<file path="src/rtl/fetch_assembler_if.sv">
// Fetch port bundle: consumer-side controls, byte-ROM strobe/address/data and the instruction word handshake.
// master = fetch_assembler, slave = consumer/ROM environment.
interface fetch_assembler_if;
  logic        run;
  logic        pc_load;
  logic [31:0] pc_in;
  logic [31:0] addr;
  logic        trigger;
  logic [7:0]  data;
  logic [31:0] instr;
  logic [31:0] instr_pc;
  logic        instr_valid;
  logic        instr_ready;

  modport master (
    input  run, pc_load, pc_in, data, instr_ready,
    output addr, trigger, instr, instr_pc, instr_valid
  );

  modport slave (
    output run, pc_load, pc_in, data, instr_ready,
    input  addr, trigger, instr, instr_pc, instr_valid
  );
endinterface

</file>
<file path="src/rtl/fetch_assembler.sv">
// Byte-serial fetch: four toggle-strobed ROM reads build one little-endian word for a valid/ready port.
// Define FETCH_PREFETCH_EN to add a one-word skid buffer so fetching continues while the output waits.
module fetch_assembler #(
  parameter logic [31:0] RESET_PC = 32'h0000_0000
) (
  input logic               clk,
  input logic               rst,
  fetch_assembler_if.master bus
);
  typedef enum logic [1:0] {IDLE, ADDR, SAMPLE, HOLD} state_t;

  state_t      state_q, state_d;
  logic [1:0]  k_q, k_d;
  logic [31:0] fpc_q, fpc_d;
  logic [31:0] addr_q, addr_d;
  logic        trigger_q, trigger_d;
  logic [31:0] asm_q, asm_d;
  logic [31:0] instr_q, instr_d;
  logic [31:0] instr_pc_q, instr_pc_d;
  logic        instr_valid_q, instr_valid_d;
  logic        xfer;
  logic [31:0] word_w;
`ifdef FETCH_PREFETCH_EN
  logic [31:0] buf_q, buf_d;
  logic [31:0] buf_pc_q, buf_pc_d;
  logic        buf_valid_q, buf_valid_d;
`endif

  assign xfer = instr_valid_q & bus.instr_ready;

  // Partial word with the byte arriving this cycle merged into lane k
  always_comb begin
    word_w = asm_q;
    word_w[{k_q, 3'b000} +: 8] = bus.data;
  end

  always_comb begin
    state_d       = state_q;
    k_d           = k_q;
    fpc_d         = fpc_q;
    addr_d        = addr_q;
    trigger_d     = trigger_q;
    asm_d         = asm_q;
    instr_d       = instr_q;
    instr_pc_d    = instr_pc_q;
    instr_valid_d = instr_valid_q;
`ifdef FETCH_PREFETCH_EN
    buf_d         = buf_q;
    buf_pc_d      = buf_pc_q;
    buf_valid_d   = buf_valid_q;
`endif

    if (xfer) begin
      instr_valid_d = 1'b0;
`ifdef FETCH_PREFETCH_EN
      if (buf_valid_q) begin
        instr_d       = buf_q;
        instr_pc_d    = buf_pc_q;
        instr_valid_d = 1'b1;
        buf_valid_d   = 1'b0;
      end
`endif
    end

    case (state_q)
      IDLE: begin
        if (bus.run) begin
          state_d = ADDR;
          k_d     = 2'd0;
        end
      end
      ADDR: state_d = SAMPLE;
      SAMPLE: begin
        asm_d = word_w;
        if (k_q != 2'd3) begin
          k_d     = k_q + 2'd1;
          state_d = bus.run ? ADDR : IDLE;
        end else begin
          k_d   = 2'd0;
          fpc_d = fpc_q + 32'd4;
`ifdef FETCH_PREFETCH_EN
          if (!instr_valid_d) begin
            instr_d       = word_w;
            instr_pc_d    = fpc_q;
            instr_valid_d = 1'b1;
          end else begin
            buf_d       = word_w;
            buf_pc_d    = fpc_q;
            buf_valid_d = 1'b1;
          end
          // Stall only once both output and buffer hold a word
          if (buf_valid_d)  state_d = HOLD;
          else if (bus.run) state_d = ADDR;
          else              state_d = IDLE;
`else
          instr_d       = word_w;
          instr_pc_d    = fpc_q;
          instr_valid_d = 1'b1;
          state_d       = HOLD;
`endif
        end
      end
      HOLD: begin
        if (xfer) begin
          k_d     = 2'd0;
          state_d = bus.run ? ADDR : IDLE;
        end
      end
      default: state_d = IDLE;
    endcase

    if (bus.pc_load) begin
      fpc_d         = bus.pc_in & ~32'd3;
      k_d           = 2'd0;
      asm_d         = '0;
      instr_valid_d = 1'b0;
`ifdef FETCH_PREFETCH_EN
      buf_valid_d   = 1'b0;
`endif
      // A redirect landing on ADDR detours through IDLE so trigger never toggles on back-to-back edges
      state_d = (bus.run && state_q != ADDR) ? ADDR : IDLE;
    end

    if (state_d == ADDR) begin
      addr_d    = fpc_d + {30'd0, k_d};
      trigger_d = ~trigger_q;
    end
  end

  always_ff @(posedge clk or posedge rst) begin
    if (rst) begin
      state_q       <= IDLE;
      k_q           <= 2'd0;
      fpc_q         <= RESET_PC;
      addr_q        <= RESET_PC;
      trigger_q     <= 1'b0;
      asm_q         <= '0;
      instr_q       <= '0;
      instr_pc_q    <= '0;
      instr_valid_q <= 1'b0;
`ifdef FETCH_PREFETCH_EN
      buf_q         <= '0;
      buf_pc_q      <= '0;
      buf_valid_q   <= 1'b0;
`endif
    end else begin
      state_q       <= state_d;
      k_q           <= k_d;
      fpc_q         <= fpc_d;
      addr_q        <= addr_d;
      trigger_q     <= trigger_d;
      asm_q         <= asm_d;
      instr_q       <= instr_d;
      instr_pc_q    <= instr_pc_d;
      instr_valid_q <= instr_valid_d;
`ifdef FETCH_PREFETCH_EN
      buf_q         <= buf_d;
      buf_pc_q      <= buf_pc_d;
      buf_valid_q   <= buf_valid_d;
`endif
    end
  end

  assign bus.addr        = addr_q;
  assign bus.trigger     = trigger_q;
  assign bus.instr       = instr_q;
  assign bus.instr_pc    = instr_pc_q;
  assign bus.instr_valid = instr_valid_q;
endmodule

</file>
<file path="src/flat_wrapper.sv">
// flat-port wrapper written by rule: the top's interface ports become plain ports
module fetch_assembler_flat 
#(
  parameter logic [31:0] RESET_PC = 32'h0000_0000
)
  (clk, rst, bus_run, bus_pc_load, bus_pc_in, bus_data, bus_instr_ready, bus_addr, bus_trigger, bus_instr, bus_instr_pc, bus_instr_valid);
  fetch_assembler_if bus_i ();
  input logic clk;
  input logic rst;
  input wire logic [$bits(bus_i.run)-1:0] bus_run;
  input wire logic [$bits(bus_i.pc_load)-1:0] bus_pc_load;
  input wire logic [$bits(bus_i.pc_in)-1:0] bus_pc_in;
  input wire logic [$bits(bus_i.data)-1:0] bus_data;
  input wire logic [$bits(bus_i.instr_ready)-1:0] bus_instr_ready;
  output wire logic [$bits(bus_i.addr)-1:0] bus_addr;
  output wire logic [$bits(bus_i.trigger)-1:0] bus_trigger;
  output wire logic [$bits(bus_i.instr)-1:0] bus_instr;
  output wire logic [$bits(bus_i.instr_pc)-1:0] bus_instr_pc;
  output wire logic [$bits(bus_i.instr_valid)-1:0] bus_instr_valid;
  assign bus_i.run = bus_run;
  assign bus_i.pc_load = bus_pc_load;
  assign bus_i.pc_in = bus_pc_in;
  assign bus_i.data = bus_data;
  assign bus_i.instr_ready = bus_instr_ready;
  assign bus_addr = bus_i.addr;
  assign bus_trigger = bus_i.trigger;
  assign bus_instr = bus_i.instr;
  assign bus_instr_pc = bus_i.instr_pc;
  assign bus_instr_valid = bus_i.instr_valid;
  fetch_assembler #(.RESET_PC(RESET_PC)) u_core (.clk(clk), .rst(rst), .bus(bus_i));
endmodule
</file>
<file path="config.mk">
export PLATFORM = asap7
export DESIGN_NAME = fetch_assembler_flat
export DESIGN_NICKNAME = d
export VERILOG_FILES = /design/src/rtl/fetch_assembler_if.sv /design/src/rtl/fetch_assembler.sv /design/src/flat_wrapper.sv
export SDC_FILE = /design/constraint.sdc
export NUM_CORES = 1
export LEC_CHECK = 0
export BUFFER_PORTS_ARGS = -buffer_cell BUFx2_ASAP7_75t_R
export CORE_ASPECT_RATIO = 0.8
export CORE_MARGIN = 1.5
export CORE_UTILIZATION = 30
export CORNER = BC
export DETAILED_ROUTE_END_ITERATION = 7
export HOLD_SLACK_MARGIN = 15.0
export PLACE_DENSITY = 0.61
export SLEW_MARGIN = 20
export SYNTH_ARGS = -nofsm -noshare
export SYNTH_HDL_FRONTEND = slang
export SYNTH_SLANG_ARGS = --single-unit
</file>
<file path="constraint.sdc">
# times in ps, capacitances in fF
create_clock -name clk -period 342 [get_ports clk]
set_input_delay 68.4 -clock clk [delete_from_list [all_inputs] [get_ports clk]]
set_output_delay 68.4 -clock clk [all_outputs]
set_load 10 [all_outputs]
</file>
======== Word level (Yosys, flattened, before mapping) ========
Index checks and enable logic that the tools add are counted.
cells by class
  add/subtract/negate cells ............... 4
  equality and inequality tests ........... 6
  shift operators ......................... 2
  multiplexer cells ....................... 22
  bitwise gates (word level) .............. 3
  reduce and logical (&&, ||, !) cells .... 4
operators by type and width
  operator                                              count
  two-way mux 32 bit                                    5
  adder 32 x 2 -> 32 bit                                1
  adder 32 x 3 -> 32 bit, second input constant         1
  bitwise mux 32 bit                                    1
  variable shift 8 x 7 -> 32 bit, first input constant  1
  indexed part select 8 x 7 -> 32 bit                   1
  two-way mux 2 bit                                     8
  case mux 2 bit (4 select lines)                       1
  negation 5 -> 7 bit                                   1
  two-way mux 1 bit                                     6
  case mux 2 bit (3 select lines)                       1
  == test 2 x 1 -> 1 bit, second input constant         2
  == test 2 bit, second input constant                  2
  adder 2 x 1 -> 2 bit, second input constant           1
  zero test 2 bit                                       1
  != test 2 x 1 -> 1 bit, second input constant         1
  != test 2 bit, second input constant                  1
  inverter 1 bit                                        2
  AND reduction 2 bit                                   1
  nonzero test 2 bit                                    1
  AND 1 bit                                             1
  logical AND 1 bit                                     1
storage, ports and cells
  register bits ........................... 166
  input bits .............................. 45
  output and inout bits ................... 98
  logic and storage cells ................. 50

======== Depth between registers and ports, before layout ========
Gate-level depths: netlist of the first run.
  depth after elaboration ................. 5
  depth in mapped cells ................... 14

======== Worst setup path after synthesis of the first run ========
Ideal clock, no wire load.
  path type ............................... register -> register
  start point ............................. reg u_core.k_q[1]
  end point ............................... reg u_core.addr_q[29] (netlist: u_core.bus.addr[29])
  arrival time ............................ 337.5 ps
  required time ........................... 327.3 ps
  setup slack ............................. -10.2 ps
  stages on the path, launching flop included .. 13
  buffers on the path ..................... 2
  clock period less this slack ............ 352.2 ps
  cell sequence ........................... DFFASRHQNx1 -> OR2x2 -> OR5x1 -> BUFx6f -> OR5x1 -> XOR2x2 -> AO21x1 -> BUFx2 -> AND3x1 -> AND3x1 -> AND4x2 -> AO21x1 -> AO31x2
between the ends
  longest elaborated chain between the ends .. 5
  elaborated cells on any way between the ends .. 15
  classes of those cells .................. 2 x add/sub; 2 x eq/ne; 11 x mux
RTL lines
  item                        RTL line                source
  from (decl)                 fetch_assembler.sv:13   logic [1:0] k_q, k_d;
  from (signal assigned)      fetch_assembler.sv:148  k_q <= k_d;
  != test 2 bit               fetch_assembler.sv:75   if (k_q != 2'd3) begin
  two-way mux 32 bit          fetch_assembler.sv:75
  two-way mux 32 bit          fetch_assembler.sv:65   case (state_q)
  two-way mux 32 bit          fetch_assembler.sv:112  if (bus.pc_load) begin
  named net u_core.fpc_d[15]  fetch_assembler.sv:14   logic [31:0] fpc_q, fpc_d;
  adder 32 x 2 -> 32 bit      fetch_assembler.sv:125  addr_d = fpc_d + {30'd0, k_d};
  to (signal assigned)        fetch_assembler.sv:150  addr_q <= addr_d;
  to (decl)                   fetch_assembler.sv:15   logic [31:0] addr_q, addr_d;
The timed path passes the listed nets, and every way through them passes these cells.
A chain may end at the register's enable or synchronous reset.

======== Worst setup path after layout of the first run ========
  start point ............................. reg u_core.k_q[1]
  end point ............................... reg u_core.addr_q[28] (netlist: u_core.bus.addr[28])
between the ends
  longest elaborated chain between the ends .. 5
  elaborated cells on any way between the ends .. 15
  classes of those cells .................. 2 x add/sub; 2 x eq/ne; 11 x mux
RTL lines
  item                                                              RTL line
  adder 2 x 1 -> 2 bit or != test 2 bit (tied branches)             fetch_assembler.sv:76, fetch_assembler.sv:75
  two-way mux 2 bit or two-way mux 32 bit (tied branches)           fetch_assembler.sv:75
  case mux 2 bit (3 select lines), or another cell as far along     fetch_assembler.sv:65
  two-way mux 2 bit or two-way mux 32 bit (tied branches)           fetch_assembler.sv:112
  adder 32 x 2 -> 32 bit or == test 2 x 1 -> 1 bit (tied branches)  fetch_assembler.sv:125, fetch_assembler.sv:124
Several ways; a longest one is shown, not always the timed one.

==> reports/metrics.yaml, run 1 <==
outcome:
  status: "finished, final reports clean"
finish:
  mostFrequentLayoutCells: "158 x DFFASRHQNx1, 158 x TIEHIx1, 141 x BUFx2, 114 x INVx1, 102 x NAND2x1"
  drive_above_1_share_pct: 38.62
  final_area_um2: 152.5
  antenna_cells: 0
  area_growth_pct: 24.10
  final_nets: 1205
floorplanning:
  io_pins: 143
  die_area_um2: 540.6
  initial_utilization_pct: 30.54
  die_y_um: 21.10
  die-width_um: 25.62
  core_area_um2: 402.2
  fp-row-count: 66
sta:
  hold_viol_final: 0
  setup_tns_ps: 0
  worstMarginPinSlew_ps: 187.4
  fmax_ghz: 2.954
  post-route-min-period_ps: 338.6
  rsz0062_at_grt: "false"
  final.setup_skew_ps: 4.562
  relSlewSlack_pct: 41.44
  hold_ws_ps: 27.42
  slew_viol_final: 0
  fin_crit_sh_pct: 98.99
  finalSetupViolations: 0
  final.setup.worst_slack_ps: 3.445
logic_synthesis:
  ys_seq_area_share_pct: 48.75
  synth_fa_ha_area_share_pct: 0.1068
  synth_comb_area_leader: "simple AND/OR/NAND/NOR gates"
  syn_inst: 847
  avgSynthCellArea_um2: 0.1450
  synth.distinct_cells: 43
  yosys.area_share.simple_pct: 20.78
  synth.cell_area_um2: 122.9
  yosysWarnings: 1
  ys_ff_latch: 158
  async_flop_share_pct: 100.0
  synthXorXnorAreaFrac_pct: 5.376
  synth_ff_type: "DFFASRHQNx1"
  synth-compound-area-share_pct: 16.34
clock_tree:
  cts_root_buf: "BUFx8"
  clk_pin_slew_worst_paths_ps: 11
  numCtsBuffers: 17
  cts_tree: "built"
  h-tree-depth: 4
  cts.sinks: 158
  clock_latency_ps: 60
  clockBufferDepth: 2
flow_run:
  drv_cap: 0
min_path:
  hold_path_class: "in2reg"
placement:
  place_area_um2: 144.8
  portBuffers: 140
  gp_congestion: 0.5594
  dp_slack_ps: 5.893
  dp_hpwl_mm: 2.217
global_route:
  grt.busiest_layer: "M2"
  grtUsagem2_pct: 16.40
  grt_util_m3_pct: 11.28
  grt_usage_pct: 6.583
  grt_pass1_vias: 7748
  grt_use_m4_pct: 2.779
  grt_max_degree: 124
  overflow: 0
  grt_pass1_wl_mm: 4.440
worst_setup_path:
  critPathBufInv: 1
  required_ps: 386
  critPathMaxFanout: 13
  cp_slowest_cell: "DFFASRHQNx1"
  path_class: "reg2reg"
  critical-path-top-delay-family: "simple AND/OR/NAND/NOR gates"
  cp-start-kind: "flop"
  crit_chain: "OR2x2 -> OR5x1 -> BUFx6f -> OR4x2 -> NAND3x1 -> OA211x2 -> AND4x1 -> AND3x1 -> AND4x2 -> XOR2x1 -> AO21x2"
  cp.arrival_ps: 383
  cp_slowest_stage_delay_ps: 45
  cp-end-kind: "flop"
routing:
  wl_mm: 2.931
  dr.pass1.iters: 4
  wl_per_cell_um: 2.246
  drc_errors: 0
  vias_per_cell: 6.660
  ant_nets: 0
  vias: 8691
  drtIter0Drc: 166
pwr:
  powerDensity_nw_per_um2: 13320
  p_leak_uw: 0.08072
  finalPower_uw: 2031
  ir_drop_mv: 5.437
## layout make-up
cell class              instances  area, um2
clock buffers                  25      6.721
tie cells                     158      6.911
well taps                     132      3.849
fillers                      1985      249.8
repair buffers                207      16.59
flip-flops and latches        158      59.89
inverters                     116      5.118
multi-input cells             502      52.81
clock inverters                 7     0.5686
## Yosys cell counts, types with 3 or more instances
cell type	count	area (um2)
NAND2x1	102	8.923
AOI21x1	12	1.400
AND3x1	18	1.575
AND4x1	7	0.7144
XOR2x2	29	4.651
AO21x1	46	4.024
BUFx2	62	4.520
DFFASRHQNx1	158	59.89
OA21x2	67	6.838
OR5x1	15	1.750
NAND3x1	3	0.4811
AO31x2	3	0.6998
OR4x1	17	1.735
BUFx3	3	0.2624
OR3x1	22	1.925
OR2x2	16	1.400
INVx1	115	5.030
OAI21x1	14	1.633
XNOR2x2	10	1.604
NOR2x1	31	2.712
BUFx6f	4	0.5832
AND2x2	34	2.974
OA22x2	3	0.4374
OA211x2	32	3.732
## path summary, 6_finish.rpt
path,from,depth (start not counted),to,slack [ps]
setup / recovery,u_core.k_q[1]$_DFF_PP0_,11,u_core.bus.addr[28]$_DFFE_PP0P_,3
hold / removal,bus_data[5],3,u_core.bus.instr[29]$_DFFE_PP0P_,27
setup reg to reg,u_core.k_q[1]$_DFF_PP0_,11,u_core.bus.addr[28]$_DFFE_PP0P_,3
hold reg to reg,u_core.bus.addr[16]$_DFFE_PP0P_,1,u_core.bus.addr[16]$_DFFE_PP0P_,38
max in group asynchronous,rst,3,u_core.fpc_q[20]$_DFF_PP0_,229
min in group asynchronous,rst,2,u_core.bus.instr[21]$_DFFE_PP0P_,30
## logic make-up after synthesis
family,Yosys count
AND/OR/NAND/NOR,275
buffers and inverters,186
AO/OA/AOI/OAI,185
flip-flops,158
XOR/XNOR,41
adder cells (fa/ha/maj),1
other,1
## worst register-to-register path, stage by stage, from the launching register on
cell and delay, ps:
DFFASRHQNx1 45, OR2x2 25, OR5x1 31, BUFx6f 18
OR4x2 43, NAND3x1 17, OA211x2 22, AND4x1 30
AND3x1 24, AND4x2 34, XOR2x1 18, AO21x2 16
## through the flow
stage          utilization [%]  instances
2_1_floorplan                -       1004
3_3_place_gp             35.99       1270
3_5_place_dp             35.99       1270
4_1_cts                  37.80       1302
5_1_grt                  37.90       1305
6_report                 37.90       1305
## registers in the layout, summed over array words and instances, names as in the netlist
signal,flops
u_core.bus.instr,32
u_core.bus.instr_pc,32
u_core.state_q,2
u_core.k_q,2
u_core.bus.addr,32
u_core.bus.instr_valid,1
u_core.asm_q,24
u_core.fpc_q,32
u_core.bus.trigger,1
## power by group
| group | internal [uW] | total [uW] | leakage, uW | switching, uW |
|---|---|---|---|---|
| clock network | 564 | 877 | 0.00704 | 314 |
| registers | 575 | 616 | 0.0173 | 40.4 |
| logic | 192 | 538 | 0.0564 | 346 |
## repair_timing
item,CTS,global route
setup buffers,0,3
hold buffers,0,0
resized for setup,0,4
setup endpoints to repair,0,10
## routing by layer
metal	part of all wire (%)	wire length (um)	vias to the layer above
M5	4.4	128	0
M2	43	1254	4874
M6	0	0	0
M1	-	-	3216
M3	42	1242	496
M7	0	0	-
M4	10	305	105
Note: power is estimated with default switching activity, not from simulation.
==> run 2, diff against run 1 <==
--- a/config.mk
+++ b/config.mk
@@ -8,11 +8,11 @@
 export BUFFER_PORTS_ARGS = -buffer_cell BUFx2_ASAP7_75t_R
 export CORE_ASPECT_RATIO = 0.8
 export CORE_MARGIN = 1.5
-export CORE_UTILIZATION = 30
+export CORE_UTILIZATION = 52
 export CORNER = BC
 export DETAILED_ROUTE_END_ITERATION = 7
 export HOLD_SLACK_MARGIN = 15.0
-export PLACE_DENSITY = 0.61
+export PLACE_DENSITY = 0.88
 export SLEW_MARGIN = 20
 export SYNTH_ARGS = -nofsm -noshare
 export SYNTH_HDL_FRONTEND = slang
==> reports/metrics.yaml, run 2 (same netlist as run 1, synthesis figures left out) <==
outcome:
  status: "finished, final reports clean"  # unchanged
worst_setup_path:
  r2r_end: "u_core.bus.addr[30]$_DFFE_PP0P_"  # was u_core.bus.addr[28]$_DFFE_PP0P_
  cp-startpoint: "u_core.k_q[1]$_DFF_PP0_"  # unchanged
  path_class: "reg2reg"  # unchanged
  reg2reg_slack_ps: 3  # about the same
  critical-path-top-delay-family: "simple AND/OR/NAND/NOR gates"  # unchanged
  r2r-start: "u_core.k_q[1]$_DFF_PP0_"  # unchanged
  critPathMaxFanout: 7  # was 13
  rr_worst_depth: 10  # was 11
  cp.arrival_ps: 387  # was 383 ps
  crit_chain: "OR2x2 -> OR5x2 -> OR4x1 -> XOR2x2 -> AO21x2 -> AND3x1 -> AND3x2 -> AND4x2 -> AO21x1 -> OA211x2"  # was OR2x2 -> OR5x1 -> BUFx6f -> OR4x2 -> NAND3x1 -> OA211x2 -> AND4x1 -> AND3x1 -> AND4x2 -> XOR2x1 -> AO21x2
  required_ps: 390  # was 386 ps
  cp-end-kind: "flop"  # unchanged
  cp_slowest_cell: "OR5x2"  # was DFFASRHQNx1
  cp_slowest_stage_delay_ps: 47  # was 45 ps
  cp-start-kind: "flop"  # unchanged
  critPathBufInv: 0  # was 1
clock_tree:
  clock_latency_ps: 63  # was 60 ps
  clk_pin_slew_worst_paths_ps: 14  # was 11 ps
  cts_root_buf: "BUFx4"  # was BUFx8
  cts.sinks: 158  # unchanged
  numCtsBuffers: 17  # unchanged
  h-tree-depth: 4  # unchanged
  cts_tree: "built"  # unchanged
  clockBufferDepth: 2  # unchanged
floorplanning:
  core_area_um2: 231.8  # was 402.2 um2
  die_y_um: 16.75  # was 21.10 um
  die-width_um: 20.18  # was 25.62 um
  die_area_um2: 338.0  # was 540.6 um2
  fp-row-count: 50  # was 66
  initial_utilization_pct: 52.99  # was 30.54%
  io_pins: 143  # unchanged
finish:
  mostFrequentLayoutCells: "158 x DFFASRHQNx1, 158 x TIEHIx1, 140 x BUFx2, 114 x INVx1, 102 x NAND2x1"  # was 158 x DFFASRHQNx1, 158 x TIEHIx1, 141 x BUFx2, 114 x INVx1, 102 x NAND2x1
  antenna_cells: 0  # unchanged
  area_growth_pct: 21.96  # was 24.10%
  register_area_um2: 59.89  # unchanged
  stdcell_count: 1265  # was 1305
  fillers: 1204  # was 1985
  drive_above_1_share_pct: 38.11  # was 38.62%
  final_area_um2: 149.8  # was 152.5 um2
  multi_input_area_um2: 52.82  # was 52.81 um2
  final_nets: 1197  # was 1205
routing:
  drtIter0Drc: 208  # was 166
  vias: 8788  # was 8691
  wl_mm: 2.705  # was 2.931 mm
  wl_per_cell_um: 2.138  # was 2.246 um
  dr.pass1.iters: 4  # unchanged
  drc_errors: 0  # unchanged
  vias_per_cell: 6.947  # was 6.660
  ant_nets: 0  # unchanged
sta:
  final.setup_skew_ps: 3.967  # was 4.562 ps
  post-route-min-period_ps: 339.3  # was 338.6 ps
  finalSetupViolations: 0  # unchanged
  hold_ws_ps: 20.25  # was 27.42 ps
  hold_viol_final: 0  # unchanged
  fin_crit_sh_pct: 99.22  # was 98.99%
  fmax_ghz: 2.947  # was 2.954 GHz
  relSlewSlack_pct: 59.71  # was 41.44%
  slew_viol_final: 0  # unchanged
  worstMarginPinSlew_ps: 128.9  # was 187.4 ps
  final.setup.worst_slack_ps: 2.652  # was 3.445 ps
min_path:
  hold_path_class: "in2async"  # was in2reg
pwr:
  switching_share_pct: 39.57  # was 34.47%
  p_switching_uw: 709.1  # was 700.1 uW
  finalPower_uw: 1792  # was 2031 uW
  powerDensity_nw_per_um2: 11960  # was 13320 nW/um2
  seq_power_share_pct: 34.4  # was 30.3%
  p_comb_share_pct: 29.7  # was 26.5%
  ir_drop_mv: 3.809  # was 5.437 mV
  pwr-share-clk_pct: 36.0  # was 43.2%
  internal-power_uw: 1083  # was 1331 uW
  p_leak_uw: 0.07781  # was 0.08072 uW
placement:
  dp_hpwl_mm: 1.982  # was 2.217 mm
  placedCellCount: 1229  # was 1270
  gp_congestion: 0.5709  # was 0.5594
  dp_slack_ps: 0.03156  # was 5.893 ps
  place_area_um2: 142.8  # was 144.8 um2
  portBuffers: 140  # unchanged
global_route:
  grt_usage_pct: 9.522  # was 6.583%
  grt_pass1_wl_mm: 4.172  # was 4.440 mm
  grt_pass1_vias: 7992  # was 7748
  overflow: 0  # unchanged
  grt_max_degree: 124  # unchanged
flow_run:
  drv_cap: 0  # unchanged
-- run 2: changes by cell type in the layout (fill, tap and decap cells not counted), moves of 2 or more --
cell,change
BUFx16f,-15
INVx5,+4
AND3x1,+2
BUFx12,-2
CKINVDCx6p67,+3
BUFx6f,-3
BUFx3,-7
INVx3,-2
BUFx10,+16
BUFx8,-5
CKINVDCx5p33,+3
-- run 2: area by class of cell --
cell class | instances | share of cell area, %
sequential | 158 | 39.98
multi-input combinational | 503 | 35.26
timing repair buffer | 198 | 10.59
tie | 158 | 4.613
inverter | 116 | 3.416
clock buffer | 18 | 2.365
tap | 100 | 1.946
clock inverter | 14 | 1.839
-- run 2: power by group through the flow --
stage	clock network [uW]	logic (uW)	registers, uW
3_5_place_dp	0	529	626
4_1_cts	648	531	615
3_3_place_gp	0	525	625
5_1_grt	670	551	618
6_report	644	532	616
2_1_floorplan	0	419	628
-- run 2: stage by stage --
step	TNS, ps	util (%)
global placement	0	61.60
finish	0	64.63
detailed placement	0	61.60
CTS	0	64.32
global route	-0.2141	64.63
floorplan	-22.69	-
-- run 2: how the worst max path moves through the flow --
stage                                                  to  slack [ps]  cells past startpoint
after floorplan           u_core.bus.addr[30]$_DFFE_PP0P_          -7                     12
after global placement    u_core.bus.addr[30]$_DFFE_PP0P_           5                     10
after detailed placement  u_core.bus.addr[30]$_DFFE_PP0P_        0.03                     10
after CTS                 u_core.bus.addr[30]$_DFFE_PP0P_         0.5                     10
after global routing      u_core.bus.addr[30]$_DFFE_PP0P_        -0.2                     10
final                     u_core.bus.addr[30]$_DFFE_PP0P_           3                     10
-- run 2: per-layer routing --
layer	wire length, um	part of all wire [%]	GRT usage, %
M7	0	0	0
M6	0	0	0
M5	102	3.8	2.767
M4	413	15	3.939
M3	1253	46	17.76
M2	935	35	22.53
-- run 2: what timing repair did --
| item | in CTS | in global routing |
|---|---|---|
| hold buffers | 0 | 0 |
| setup buffers | 0 | 2 |
| endpoints found under the setup margin | 4 | 5 |
| pin swaps | 1 | 10 |
| endpoints found under the hold margin | 0 | 0 |
| gates resized for setup | 1 | 4 |
| cloned | 0 | 1 |
-- run 2: worst register-to-register path: stages (launching register included) --
cell,delay [ps]
DFFASRHQNx1,45
OR2x2,22
OR5x2,47
OR4x1,41
XOR2x2,31
AO21x2,19
AND3x1,23
AND3x2,28
AND4x2,35
AO21x1,15
OA211x2,19
